`src/rtl/mem_arbiter.sv`:
```
// rtl/mem_arbiter.sv - fetch/data arbiter in front of a shared single-port memory
// Define ARB_RR_EN for round-robin on contention; otherwise data has fixed priority.
module mem_arbiter #(
  parameter int ADDR_W  = 8,
  parameter int WORD_W  = 9,
  parameter int TIMEOUT = 15
) (
  input  logic              clock,
  input  logic              reset,
  input  logic              halt,
  input  logic              if_req,
  input  logic [ADDR_W-1:0] if_addr,
  output logic              if_ack,
  output logic [WORD_W-1:0] if_rdata,
  input  logic              dm_req,
  input  logic              dm_we,
  input  logic [ADDR_W-1:0] dm_addr,
  input  logic [WORD_W-1:0] dm_wdata,
  output logic              dm_ack,
  output logic [WORD_W-1:0] dm_rdata,
  output logic              err,
  output logic              stall,
  output logic              mem_req,
  output logic              mem_we,
  output logic [ADDR_W-1:0] mem_addr,
  output logic [WORD_W-1:0] mem_wdata,
  input  logic [WORD_W-1:0] mem_rdata,
  input  logic              mem_ack
);
  localparam int CNT_W = $clog2(TIMEOUT + 1);
  localparam logic [CNT_W-1:0] CNT_LAST = CNT_W'(TIMEOUT - 1);

  typedef enum logic [1:0] {IDLE, BUSY_IF, BUSY_DM} state_t;

  state_t            state, state_nxt;
  logic [CNT_W-1:0]  cnt, cnt_nxt;
  logic              if_ack_nxt, dm_ack_nxt, err_nxt;
  logic [WORD_W-1:0] if_rdata_nxt, dm_rdata_nxt;
  logic              mem_req_nxt, mem_we_nxt;
  logic [ADDR_W-1:0] mem_addr_nxt;
  logic [WORD_W-1:0] mem_wdata_nxt;
  logic              if_elig, dm_elig, grant_if, grant_dm, timed_out, done;

  assign stall = (if_req & ~if_ack) | (dm_req & ~dm_ack);

  // A requester acked this cycle may still show its old req; mask it.
  assign if_elig = if_req & ~halt & ~if_ack;
  assign dm_elig = dm_req & ~dm_ack;

`ifdef ARB_RR_EN
  logic last_dm;

  assign grant_dm = dm_elig & (~if_elig | ~last_dm);

  always_ff @(posedge clock) begin
    if (reset) begin
      last_dm <= 1'b1;
    end else if (state == IDLE && (grant_if || grant_dm)) begin
      last_dm <= grant_dm;
    end
  end
`else
  assign grant_dm = dm_elig;
`endif
  assign grant_if = if_elig & ~grant_dm;

  // The counter holds the number of completed mem_req cycles minus one.
  assign timed_out = ~mem_ack & (cnt == CNT_LAST);
  assign done      = mem_ack | timed_out;

  always_comb begin
    state_nxt     = state;
    cnt_nxt       = cnt;
    if_ack_nxt    = 1'b0;
    dm_ack_nxt    = 1'b0;
    err_nxt       = 1'b0;
    if_rdata_nxt  = if_rdata;
    dm_rdata_nxt  = dm_rdata;
    mem_req_nxt   = mem_req;
    mem_we_nxt    = mem_we;
    mem_addr_nxt  = mem_addr;
    mem_wdata_nxt = mem_wdata;
    case (state)
      IDLE: begin
        if (grant_dm) begin
          state_nxt     = BUSY_DM;
          cnt_nxt       = '0;
          mem_req_nxt   = 1'b1;
          mem_we_nxt    = dm_we;
          mem_addr_nxt  = dm_addr;
          mem_wdata_nxt = dm_wdata;
        end else if (grant_if) begin
          state_nxt     = BUSY_IF;
          cnt_nxt       = '0;
          mem_req_nxt   = 1'b1;
          mem_we_nxt    = 1'b0;
          mem_addr_nxt  = if_addr;
          mem_wdata_nxt = '0;
        end
      end
      BUSY_IF: begin
        if (done) begin
          state_nxt    = IDLE;
          mem_req_nxt  = 1'b0;
          if_ack_nxt   = 1'b1;
          err_nxt      = timed_out;
          if_rdata_nxt = mem_ack ? mem_rdata : '0;
        end else begin
          cnt_nxt = cnt + CNT_W'(1);
        end
      end
      BUSY_DM: begin
        if (done) begin
          state_nxt    = IDLE;
          mem_req_nxt  = 1'b0;
          dm_ack_nxt   = 1'b1;
          err_nxt      = timed_out;
          dm_rdata_nxt = (mem_ack & ~mem_we) ? mem_rdata : '0;
        end else begin
          cnt_nxt = cnt + CNT_W'(1);
        end
      end
      default: state_nxt = IDLE;
    endcase
  end

  always_ff @(posedge clock) begin
    if (reset) begin
      state     <= IDLE;
      cnt       <= '0;
      if_ack    <= 1'b0;
      dm_ack    <= 1'b0;
      err       <= 1'b0;
      if_rdata  <= '0;
      dm_rdata  <= '0;
      mem_req   <= 1'b0;
      mem_we    <= 1'b0;
      mem_addr  <= '0;
      mem_wdata <= '0;
    end else begin
      state     <= state_nxt;
      cnt       <= cnt_nxt;
      if_ack    <= if_ack_nxt;
      dm_ack    <= dm_ack_nxt;
      err       <= err_nxt;
      if_rdata  <= if_rdata_nxt;
      dm_rdata  <= dm_rdata_nxt;
      mem_req   <= mem_req_nxt;
      mem_we    <= mem_we_nxt;
      mem_addr  <= mem_addr_nxt;
      mem_wdata <= mem_wdata_nxt;
    end
  end
endmodule

```
`config.mk`:
```
export PLATFORM = ihp-sg13g2
export DESIGN_NAME = mem_arbiter
export DESIGN_NICKNAME = d
export VERILOG_FILES = /design/src/rtl/mem_arbiter.sv
export SDC_FILE = /design/constraint.sdc
export NUM_CORES = 1
export LEC_CHECK = 0
export BUFFER_PORTS_ARGS = -buffer_cell sg13g2_buf_2
export CORE_ASPECT_RATIO = 0.8
export CORE_MARGIN = 24
export CORE_UTILIZATION = 52
export CTS_CLUSTER_SIZE = 7
export DETAILED_ROUTE_END_ITERATION = 6
export PLACE_DENSITY = 0.93
export SLEW_MARGIN = 20
export SYNTH_ARGS = -nofsm -noshare
export SYNTH_HDL_FRONTEND = slang
export SYNTH_SLANG_ARGS = --single-unit
```
`constraint.sdc`:
```
create_clock -name clock -period 2.45 [get_ports clock]
set_input_delay 0.49 -clock clock [delete_from_list [all_inputs] [get_ports clock]]
set_output_delay 0.49 -clock clock [all_outputs]
set_load 0.02 [all_outputs]
```
==> results of run 1 <==
power by group through the flow:
stage	clock network (mW)	registers, mW	logic (mW)
floorplan	0	1.11	0.0956
global placement	0	1.09	0.184
detailed placement	0	1.09	0.191
global route	0.332	1.08	0.211
CTS	0.306	1.08	0.192
finish	0.300	1.08	0.191
logic make-up after synthesis:
logic type,synth area share (%)
buf+inv,5.91
compound gates,9.77
flops,55.2
xor+xnor,0.711
mux,7.11
simple gates,21.1
other cells,0.178
cells in the final DEF, fill, tap and decap left out, types with 2 or more instances in the layout:
| cell type | n |
|---|---|
| a21oi_1 | 15 |
| a21oi_2 | 2 |
| and2_1 | 9 |
| buf_1 | 16 |
| buf_2 | 81 |
| buf_4 | 9 |
| dfrbpq_1 | 46 |
| inv_1 | 25 |
| mux2_1 | 16 |
| nand2_1 | 29 |
| nand2b_1 | 5 |
| nor2_1 | 8 |
| nor2_2 | 2 |
| nor2b_1 | 12 |
| nor3_1 | 24 |
| nor4_1 | 3 |
| o21ai_1 | 23 |
| or4_1 | 2 |
| tiehi | 46 |
| xnor2_1 | 2 |
critical path: cells and delay by family:
kind	cells	cell delay, ps
AOI/OAI and AO/OA	3	440
buffers and inverters	2	280
and+or+nand+nor	1	300
worst paths after layout:
check / end / slack, ps
worst max-delay path: mem_wdata[1] / 1060
worst min-delay path: mem_addr[3] / 300
worst max register to register: if_rdata[6] / 1120
worst min register to register: mem_addr[3] / 300
routing by layer:
metal | share of wire [%] | track usage [%] | wire length [um] | up-vias
Metal1 | - | - | - | 1075
Metal4 | 3.0 | 0.150 | 272 | 0
Metal3 | 38 | 9.41 | 3490 | 53
Metal5 | 0 | 0 | 0 | -
Metal2 | 59 | 18.5 | 5340 | 845
registers in the layout, summed over array words and instances (netlist names), 2 cells and up:
register   flops
if_rdata       9
mem_wdata      9
mem_addr       8
dm_rdata       9
cnt            4
state          2
cell type report:
class | count | area [um^2]
clock buffers | 9 | 131
clock inverters | 2 | 10.9
fillers | 370 | 2190
inverters | 23 | 125
multi-input cells | 159 | 1580
flip-flops and latches | 46 | 2250
tie cells | 46 | 334
repair buffers | 97 | 851
per-stage QoR:
step,worst slack [ps],cells,utilization (%),hold WS (ps)
4_1_cts,1040,382,70.7,296
3_5_place_dp,806,371,68.8,285
6_report,1060,382,70.7,295
3_3_place_gp,910,371,68.8,278
5_1_grt,929,382,70.7,314
2_1_floorplan,1260,285,-,304
==> flow_metrics.tcl, run 1 <==
set metrics [dict create \
    outcome "finished, final reports clean" \
    pwr-share-comb_pct 12.2 \
    vias 1973 \
    cts_resized 0 \
    drv_fanout 0 \
    maxSlewViolCount 0 \
    cpPeakStageDelay_ps 300 \
    fin_skew_ps 6.17 \
    rows 20 \
    taps 0 \
    whs_path_depth 2 \
    cts_setup_buffers 0 \
    rr_worst_depth 6 \
    hp-class "reg2reg" \
    switchingPower_mw 0.292 \
    synthMostInstantiatedCell "dfrbpq_1" \
    cpMaxStageDelayCell "nor2b_1" \
    ys_seq_area_share_pct 55.2 \
    clk_pin_slew_ps 40 \
    wl_per_cell_um 23.8 \
    io_pins 82 \
    synth-warning-count 1 \
    clock-sinks 46 \
    syn-mean-instance-area_um2 17.0 \
    tightest_slew_ps 352 \
    ant_nets 0 \
    clk_latency_ps 230 \
    die_height_um 127 \
    critPathCaptureType "flip-flop" \
    fin_total_pwr_mw 1.57 \
    slew-limit-headroom_pct 86.0 \
    min_from "mem_addr[3]" \
    pwr-share-clk_pct 19.1 \
    hpwl_mm 7.55 \
    synthFlopType "dfrbpq_1" \
    grt_pass1_vias 2029 \
    syn-cell-area_um2 4080 \
    crit_type "in2reg" \
    post_dp_cell_area_um2 5150 \
    die_x_um 147 \
    synth.top_cells.by_count "dfrbpq_1 (46), nand2_1 (29), nor3_1 (24)" \
    core-area_um2 7480 \
    clockRootBuffer "buf_4" \
    drt_wl_total_mm 9.10 \
    yosysUniqueCellTypes 28 \
    p_sw_share_pct 18.6 \
    nets 423 \
    diodes 0 \
    start_util_pct 54.6 \
    ctsHtreeMaxLevel 3 \
    power_density_nw_per_um2 297 \
    tritoncts "done" \
    io_buffer_count 81 \
    cts_buffer_depth 2 \
    crit_chain "buf_2 -> nor2b_1 -> a21oi_2 -> o21ai_1 -> buf_1 -> o21ai_1" \
    grt_max_degree 9 \
    hold_viol_final 0 \
    fin_area_um2 5290 \
    period_needed_ps 1390 \
    cellInternalPower_mw 1.28 \
    p_leak_nw 162 \
    numCtsBuffers 9 \
    min_period_over_period_pct 56.9 \
    critical_path.max_fanout 8 \
    die_area_um2 18700 \
    via_per_inst 5.16 \
    cts_hold_buf 0 \
    rr_startpoint "cnt[1]" \
    synth.area.top_cells "dfrbpq_1 (55%), mux2_1 (7.1%), nor3_1 (5.3%), nand2_1 (5.2%), o21ai_1 (5.1%)" \
    rsz0062_at_grt "false" \
    synth-seq-cells 46 \
    syn_inst 240 \
    irDropWorstVdd_uv 2990 \
    setup_violations 0 \
    critPathArrivalTime_ps 1510 \
    grt_pass1_wl_mm 13.6 \
    drcViolationCount 0 \
    syn2layout_area_growth_pct 29.5 \
    synth_top_area_share_pct 55.2 \
    crit_path_start_kind "input pin" \
    p_seq_share_pct 68.7 \
    fmax_ghz 0.717 \
    grt_usage_pct 6.72 \
    startpoint "dm_req" \
    drive_above_1_share_pct 25.1 \
    gp_congestion 0.518 \
    drt_iter0_drc 97 \
    overflow 0 \
    crit_top_cell "o21ai_1" \
    drt-pass1-iter-count 4 \
    antenna_found_initial 0 \
    fin_setup_tns_ps 0 \
    cap_violations 0 \
    cp_data_required_time_ps 2560 \
    synth_largest_area_cell "dfrbpq_1" \
]
(Power assumes the default switching activity.)
==> inputs of run 2 (changes only) <==
--- a/config.mk
+++ b/config.mk
@@ -8,10 +8,10 @@
 export BUFFER_PORTS_ARGS = -buffer_cell sg13g2_buf_2
 export CORE_ASPECT_RATIO = 0.8
 export CORE_MARGIN = 24
-export CORE_UTILIZATION = 52
+export CORE_UTILIZATION = 46
 export CTS_CLUSTER_SIZE = 7
 export DETAILED_ROUTE_END_ITERATION = 6
-export PLACE_DENSITY = 0.93
+export PLACE_DENSITY = 0.87
 export SLEW_MARGIN = 20
 export SYNTH_ARGS = -nofsm -noshare
 export SYNTH_HDL_FRONTEND = slang
==> constraint.sdc (replaced) <==
create_clock -name clock -period 1.2 [get_ports clock]
set_input_delay 0.24 -clock clock [delete_from_list [all_inputs] [get_ports clock]]
set_output_delay 0.24 -clock clock [all_outputs]
set_load 0.02 [all_outputs]
==> run 2 against run 1 <==
  * Routed wire length is 2.9% higher
  * Largest cell class unchanged
  * Design area is 1.0% higher
  * Setup slack worse by 950 ps
  * First-iteration DRC count is 8.2% lower
  * Cell count is 1.3% higher
  * Sequential share of layout area is 0.42 points lower
  * Critical endpoint is now if_rdata[6]
  * Combinational power is 110% higher
  * Highest routed layer unchanged
  * Global-route usage is 0.38 points lower
  * Clock power is 100% higher
==> flow_metrics.tcl, run 2 (same netlist as run 1, synthesis figures left out) <==
set metrics [dict create \
    overflow 0 \
    cts_buffer_depth 2 \
    largestRegisters "dm_rdata x9, if_rdata x9, mem_wdata x9" \
    nets 428 \
    final_common_cell "buf_2" \
    critPathCaptureType "flip-flop" \
    cp_data_required_time_ps 1320 \
    cts_hold_buf 0 \
    cts_resized 0 \
    crit_type "reg2reg" \
    slew-limit-headroom_pct 90.0 \
    clk_latency_ps 240 \
    antenna_found_initial 0 \
    drive_above_1_share_pct 25.1 \
    cap_violations 0 \
    fin_total_pwr_mw 3.21 \
    diodes 0 \
    hold_ws_ps 161 \
    rsz0062_at_grt "false" \
    clk_pin_slew_ps 50 \
    min_period_over_period_pct 91.0 \
    vias 2033 \
    drt_iter0_drc 89 \
    drt-pass1-iter-count 4 \
    hold_viol_final 0 \
    grt_max_degree 9 \
    nFillCells 440 \
    maxSlewViolCount 0 \
    setup_violations 0 \
    fin_util_pct 64.0 \
    dp_slack_ps 55.9 \
    core-area_um2 8340 \
    grt_usage_pct 6.34 \
    grt_pass1_wl_mm 14.2 \
    outcome "finished, final reports clean" \
    ant_nets 0 \
    rows 21 \
    fin_area_um2 5340 \
    clock-sinks 46 \
    period_needed_ps 1090 \
    ctsHtreeMaxLevel 3 \
    fin_ws_ps 108 \
    die_height_um 132 \
    drt_wl_total_mm 9.36 \
    tritoncts "done" \
    p_leak_nw 214 \
    drcViolationCount 0 \
    taps 0 \
    via_per_inst 5.25 \
    syn2layout_area_growth_pct 30.7 \
    tightest_slew_ps 251 \
    die_area_um2 20300 \
    die_x_um 153 \
    critical_path.max_fanout 8 \
    final_cell_mix "buf_2 (81), dfrbpq_1 (46), tiehi (46)" \
    fin_setup_tns_ps 0 \
    final_cells 387 \
    wl_per_cell_um 24.2 \
    fin_skew_ps 3.90 \
    io_buffer_count 81 \
    cts_setup_buffers 0 \
    critPathArrivalTime_ps 1210 \
    irDropWorstVdd_uv 7180 \
    fmax_ghz 0.916 \
    crit_path_start_kind "flip-flop" \
    grt_pass1_vias 2115 \
    dp.cells 376 \
    power_density_nw_per_um2 602 \
    drv_fanout 0 \
    hp-class "in2reg" \
    numCtsBuffers 9 \
    gp_congestion 0.536 \
    post_dp_cell_area_um2 5200 \
    hpwl_mm 7.76 \
    clockRootBuffer "buf_4" \
    io_pins 82 \
    start_util_pct 48.9 \
]
## run 2: cell types whose count changed in the layout (fill, tap and decap cells not counted), sizes merged
cell	delta
buf	+5
## run 2: critical path, stage by stage, from the launching register on
cell and delay, ps:
dfrbpq_1 260, buf_1 130, nand2b_1 120, o21ai_1 150, buf_1 220, o21ai_1 100
## run 2: where the power goes
group          total [mW]  switching [mW]  internal (mW)
Clock               0.609           0.329          0.280
Combinational       0.398           0.232          0.166
Sequential           2.21          0.0330           2.17
Total                3.21           0.593           2.62
## run 2: metal layers
| metal | track usage [%] | vias up | routed length (um) |
|---|---|---|---|
| Metal4 | 0.157 | 0 | 332 |
| Metal3 | 9.26 | 49 | 3780 |
| Metal1 | - | 1081 | - |
| Metal5 | 0 | - | 0 |
| Metal2 | 16.9 | 903 | 5250 |
## run 2: layout make-up
cell class | count | area [um^2] | share of cell area [%]
Sequential cell | 46 | 2250 | 42.2
Multi-Input combinational cell | 159 | 1580 | 29.6
Timing Repair Buffer | 102 | 904 | 16.9
Tie cell | 46 | 334 | 6.25
Clock buffer | 9 | 131 | 2.45
Inverter | 23 | 125 | 2.34
Clock inverter | 2 | 10.9 | 0.204
## run 2: path summary, 6_finish.rpt
path / start / end / slack (ps) / depth (start not counted)
worst max-delay path: state[0] / if_rdata[6] / 110 / 5
worst min-delay path: dm_wdata[4] / mem_wdata[4] / 160 / 3
worst max register to register: state[0] / if_rdata[6] / 110 / 5
worst min register to register: mem_req / mem_req / 290 / 2
==> inputs of run 3 (changes only) <==
--- a/config.mk
+++ b/config.mk
@@ -11,7 +11,7 @@
 export CORE_UTILIZATION = 46
 export CTS_CLUSTER_SIZE = 7
 export DETAILED_ROUTE_END_ITERATION = 6
-export PLACE_DENSITY = 0.87
+export PLACE_DENSITY_LB_ADDON = 0.08
 export SLEW_MARGIN = 20
 export SYNTH_ARGS = -nofsm -noshare
 export SYNTH_HDL_FRONTEND = slang
==> run 3 against run 2 <==
  * Sequential cell count unchanged
  * Clock power rose by 1%
  * First-iteration DRC count is 37% lower
  * Largest power group unchanged
  * Worst hold slack lost 2.1 ps
  * Non-clock buffer count is 3 higher
  * Critical endpoint is now dm_rdata[0]
  * Count of clock-buffer cells in the layout stayed put
  * Core utilization rose by 0.52 points
  * Setup slack lost 26 ps
  * Design area increased by 0.82%
  * Critical path depth fell by 1
  * Sequential power about the same
  * Register-to-register slack worse by 30 ps
==> flow_metrics.tcl, run 3 (same netlist as run 1, synthesis figures left out) <==
set metrics [dict create \
    grt_pass1_wl_mm 13.7 \
    nets 431 \
    period_needed_ps 1120 \
    fin_total_pwr_mw 3.23 \
    ant_nets 0 \
    switchingPower_mw 0.600 \
    io_buffer_count 81 \
    post_dp_cell_area_um2 5240 \
    p_seq_share_pct 68.3 \
    taps 0 \
    tightest_slew_ps 270 \
    fin_setup_tns_ps 0 \
    via_per_inst 5.00 \
    slew-limit-headroom_pct 89.2 \
    io_pins 82 \
    final_cells 390 \
    rows 21 \
    cpPeakStageDelay_ps 260 \
    fin_util_pct 64.5 \
    maxSlewViolCount 0 \
    pwr-share-clk_pct 19.1 \
    cap_violations 0 \
    die_x_um 153 \
    cts_hold_buf 0 \
    dp.cells 379 \
    wl_per_cell_um 23.7 \
    outcome "finished, final reports clean" \
    nFillCells 462 \
    rsz0062_at_grt "false" \
    clock-sinks 46 \
    drt-pass1-iter-count 4 \
    die_height_um 132 \
    fin_ws_ps 82.4 \
    clk_latency_ps 230 \
    syn2layout_area_growth_pct 31.8 \
    critPathArrivalTime_ps 1230 \
    pwr-share-comb_pct 12.6 \
    setup_violations 0 \
    cts_resized 0 \
    cts_buffer_depth 2 \
    final_cell_mix "buf_2 (84), dfrbpq_1 (46), tiehi (46)" \
    drt_wl_total_mm 9.23 \
    p_leak_nw 207 \
    drv_fanout 0 \
    gp_congestion 0.547 \
    cts_setup_buffers 0 \
    fin_area_um2 5380 \
    grt_usage_pct 6.19 \
    hold_viol_final 0 \
    cellInternalPower_mw 2.63 \
    ctsHtreeMaxLevel 3 \
    min_period_over_period_pct 93.1 \
    drive_above_1_share_pct 25.9 \
    crit_chain "nor2b_2 -> a21oi_2 -> nor2_2 -> mux2_1" \
    fin_skew_ps 3.79 \
    clk_pin_slew_ps 50 \
    critPathCaptureType "flip-flop" \
    p_sw_share_pct 18.6 \
    dp_slack_ps 92.7 \
    critical_path.max_fanout 8 \
    die_area_um2 20300 \
    largestRegisters "dm_rdata x9, if_rdata x9, mem_wdata x9" \
    start_util_pct 48.9 \
    grt_max_degree 9 \
    drt_iter0_drc 56 \
    crit_path_start_kind "flip-flop" \
    grt_pass1_vias 2077 \
    power_density_nw_per_um2 599 \
    seq_area_um2 2250 \
    antenna_found_initial 0 \
    tritoncts "done" \
    cp_data_required_time_ps 1320 \
    numCtsBuffers 9 \
    hpwl_mm 7.62 \
    final_common_cell "buf_2" \
    crit_type "reg2reg" \
    diodes 0 \
    clockRootBuffer "buf_4" \
    multi_input_area_um2 1580 \
    core-area_um2 8340 \
    irDropWorstVdd_uv 5640 \
    fmax_ghz 0.895 \
    vias 1951 \
    hold_ws_ps 159 \
    overflow 0 \
    drcViolationCount 0 \
    cpMaxStageDelayCell "nor2_2" \
    hp-class "in2reg" \
]
[run 3: power groups by stage]
stage / Clock, mW / Sequential (mW) / Combinational [mW]
2_1_floorplan: 0 / 2.27 / 0.195
4_1_cts: 0.639 / 2.20 / 0.410
5_1_grt: 0.708 / 2.21 / 0.450
3_3_place_gp: 0 / 2.23 / 0.403
6_report: 0.615 / 2.20 / 0.407
3_5_place_dp: 0 / 2.23 / 0.409
[run 3: metal layers]
layer	share of wire [%]	wire length, um	vias to the layer above	GRT usage [%]
Metal2	53	4880	839	14.7
Metal5	0	0	-	0
Metal3	46	4240	25	10.5
Metal1	-	-	1087	-
Metal4	1.1	106	0	0
[run 3: layout make-up]
type                       count  area share (%)
clock inverter                 2           0.202
tie                           46            6.20
clock buffer                   9            2.43
multi-input combinational    159            29.4
inverter                      23            2.33
sequential                    46            41.9
timing repair buffer         105            17.6
[run 3: worst max-delay path, delay by kind of cell (launching register included)]
| family | cells | cell delay [ps] |
|---|---|---|
| compound gates | 1 | 140 |
| flops | 1 | 220 |
| mux | 1 | 230 |
| simple gates | 2 | 400 |
[run 3: worst paths after layout]
check	startpoint	cells past startpoint	slack [ps]	endpoint
setup / recovery	cnt[1]	4	80	dm_rdata[0]
hold / removal	dm_wdata[6]	3	160	mem_wdata[6]
setup reg to reg	cnt[1]	4	80	dm_rdata[0]
hold reg to reg	mem_req	2	300	mem_req
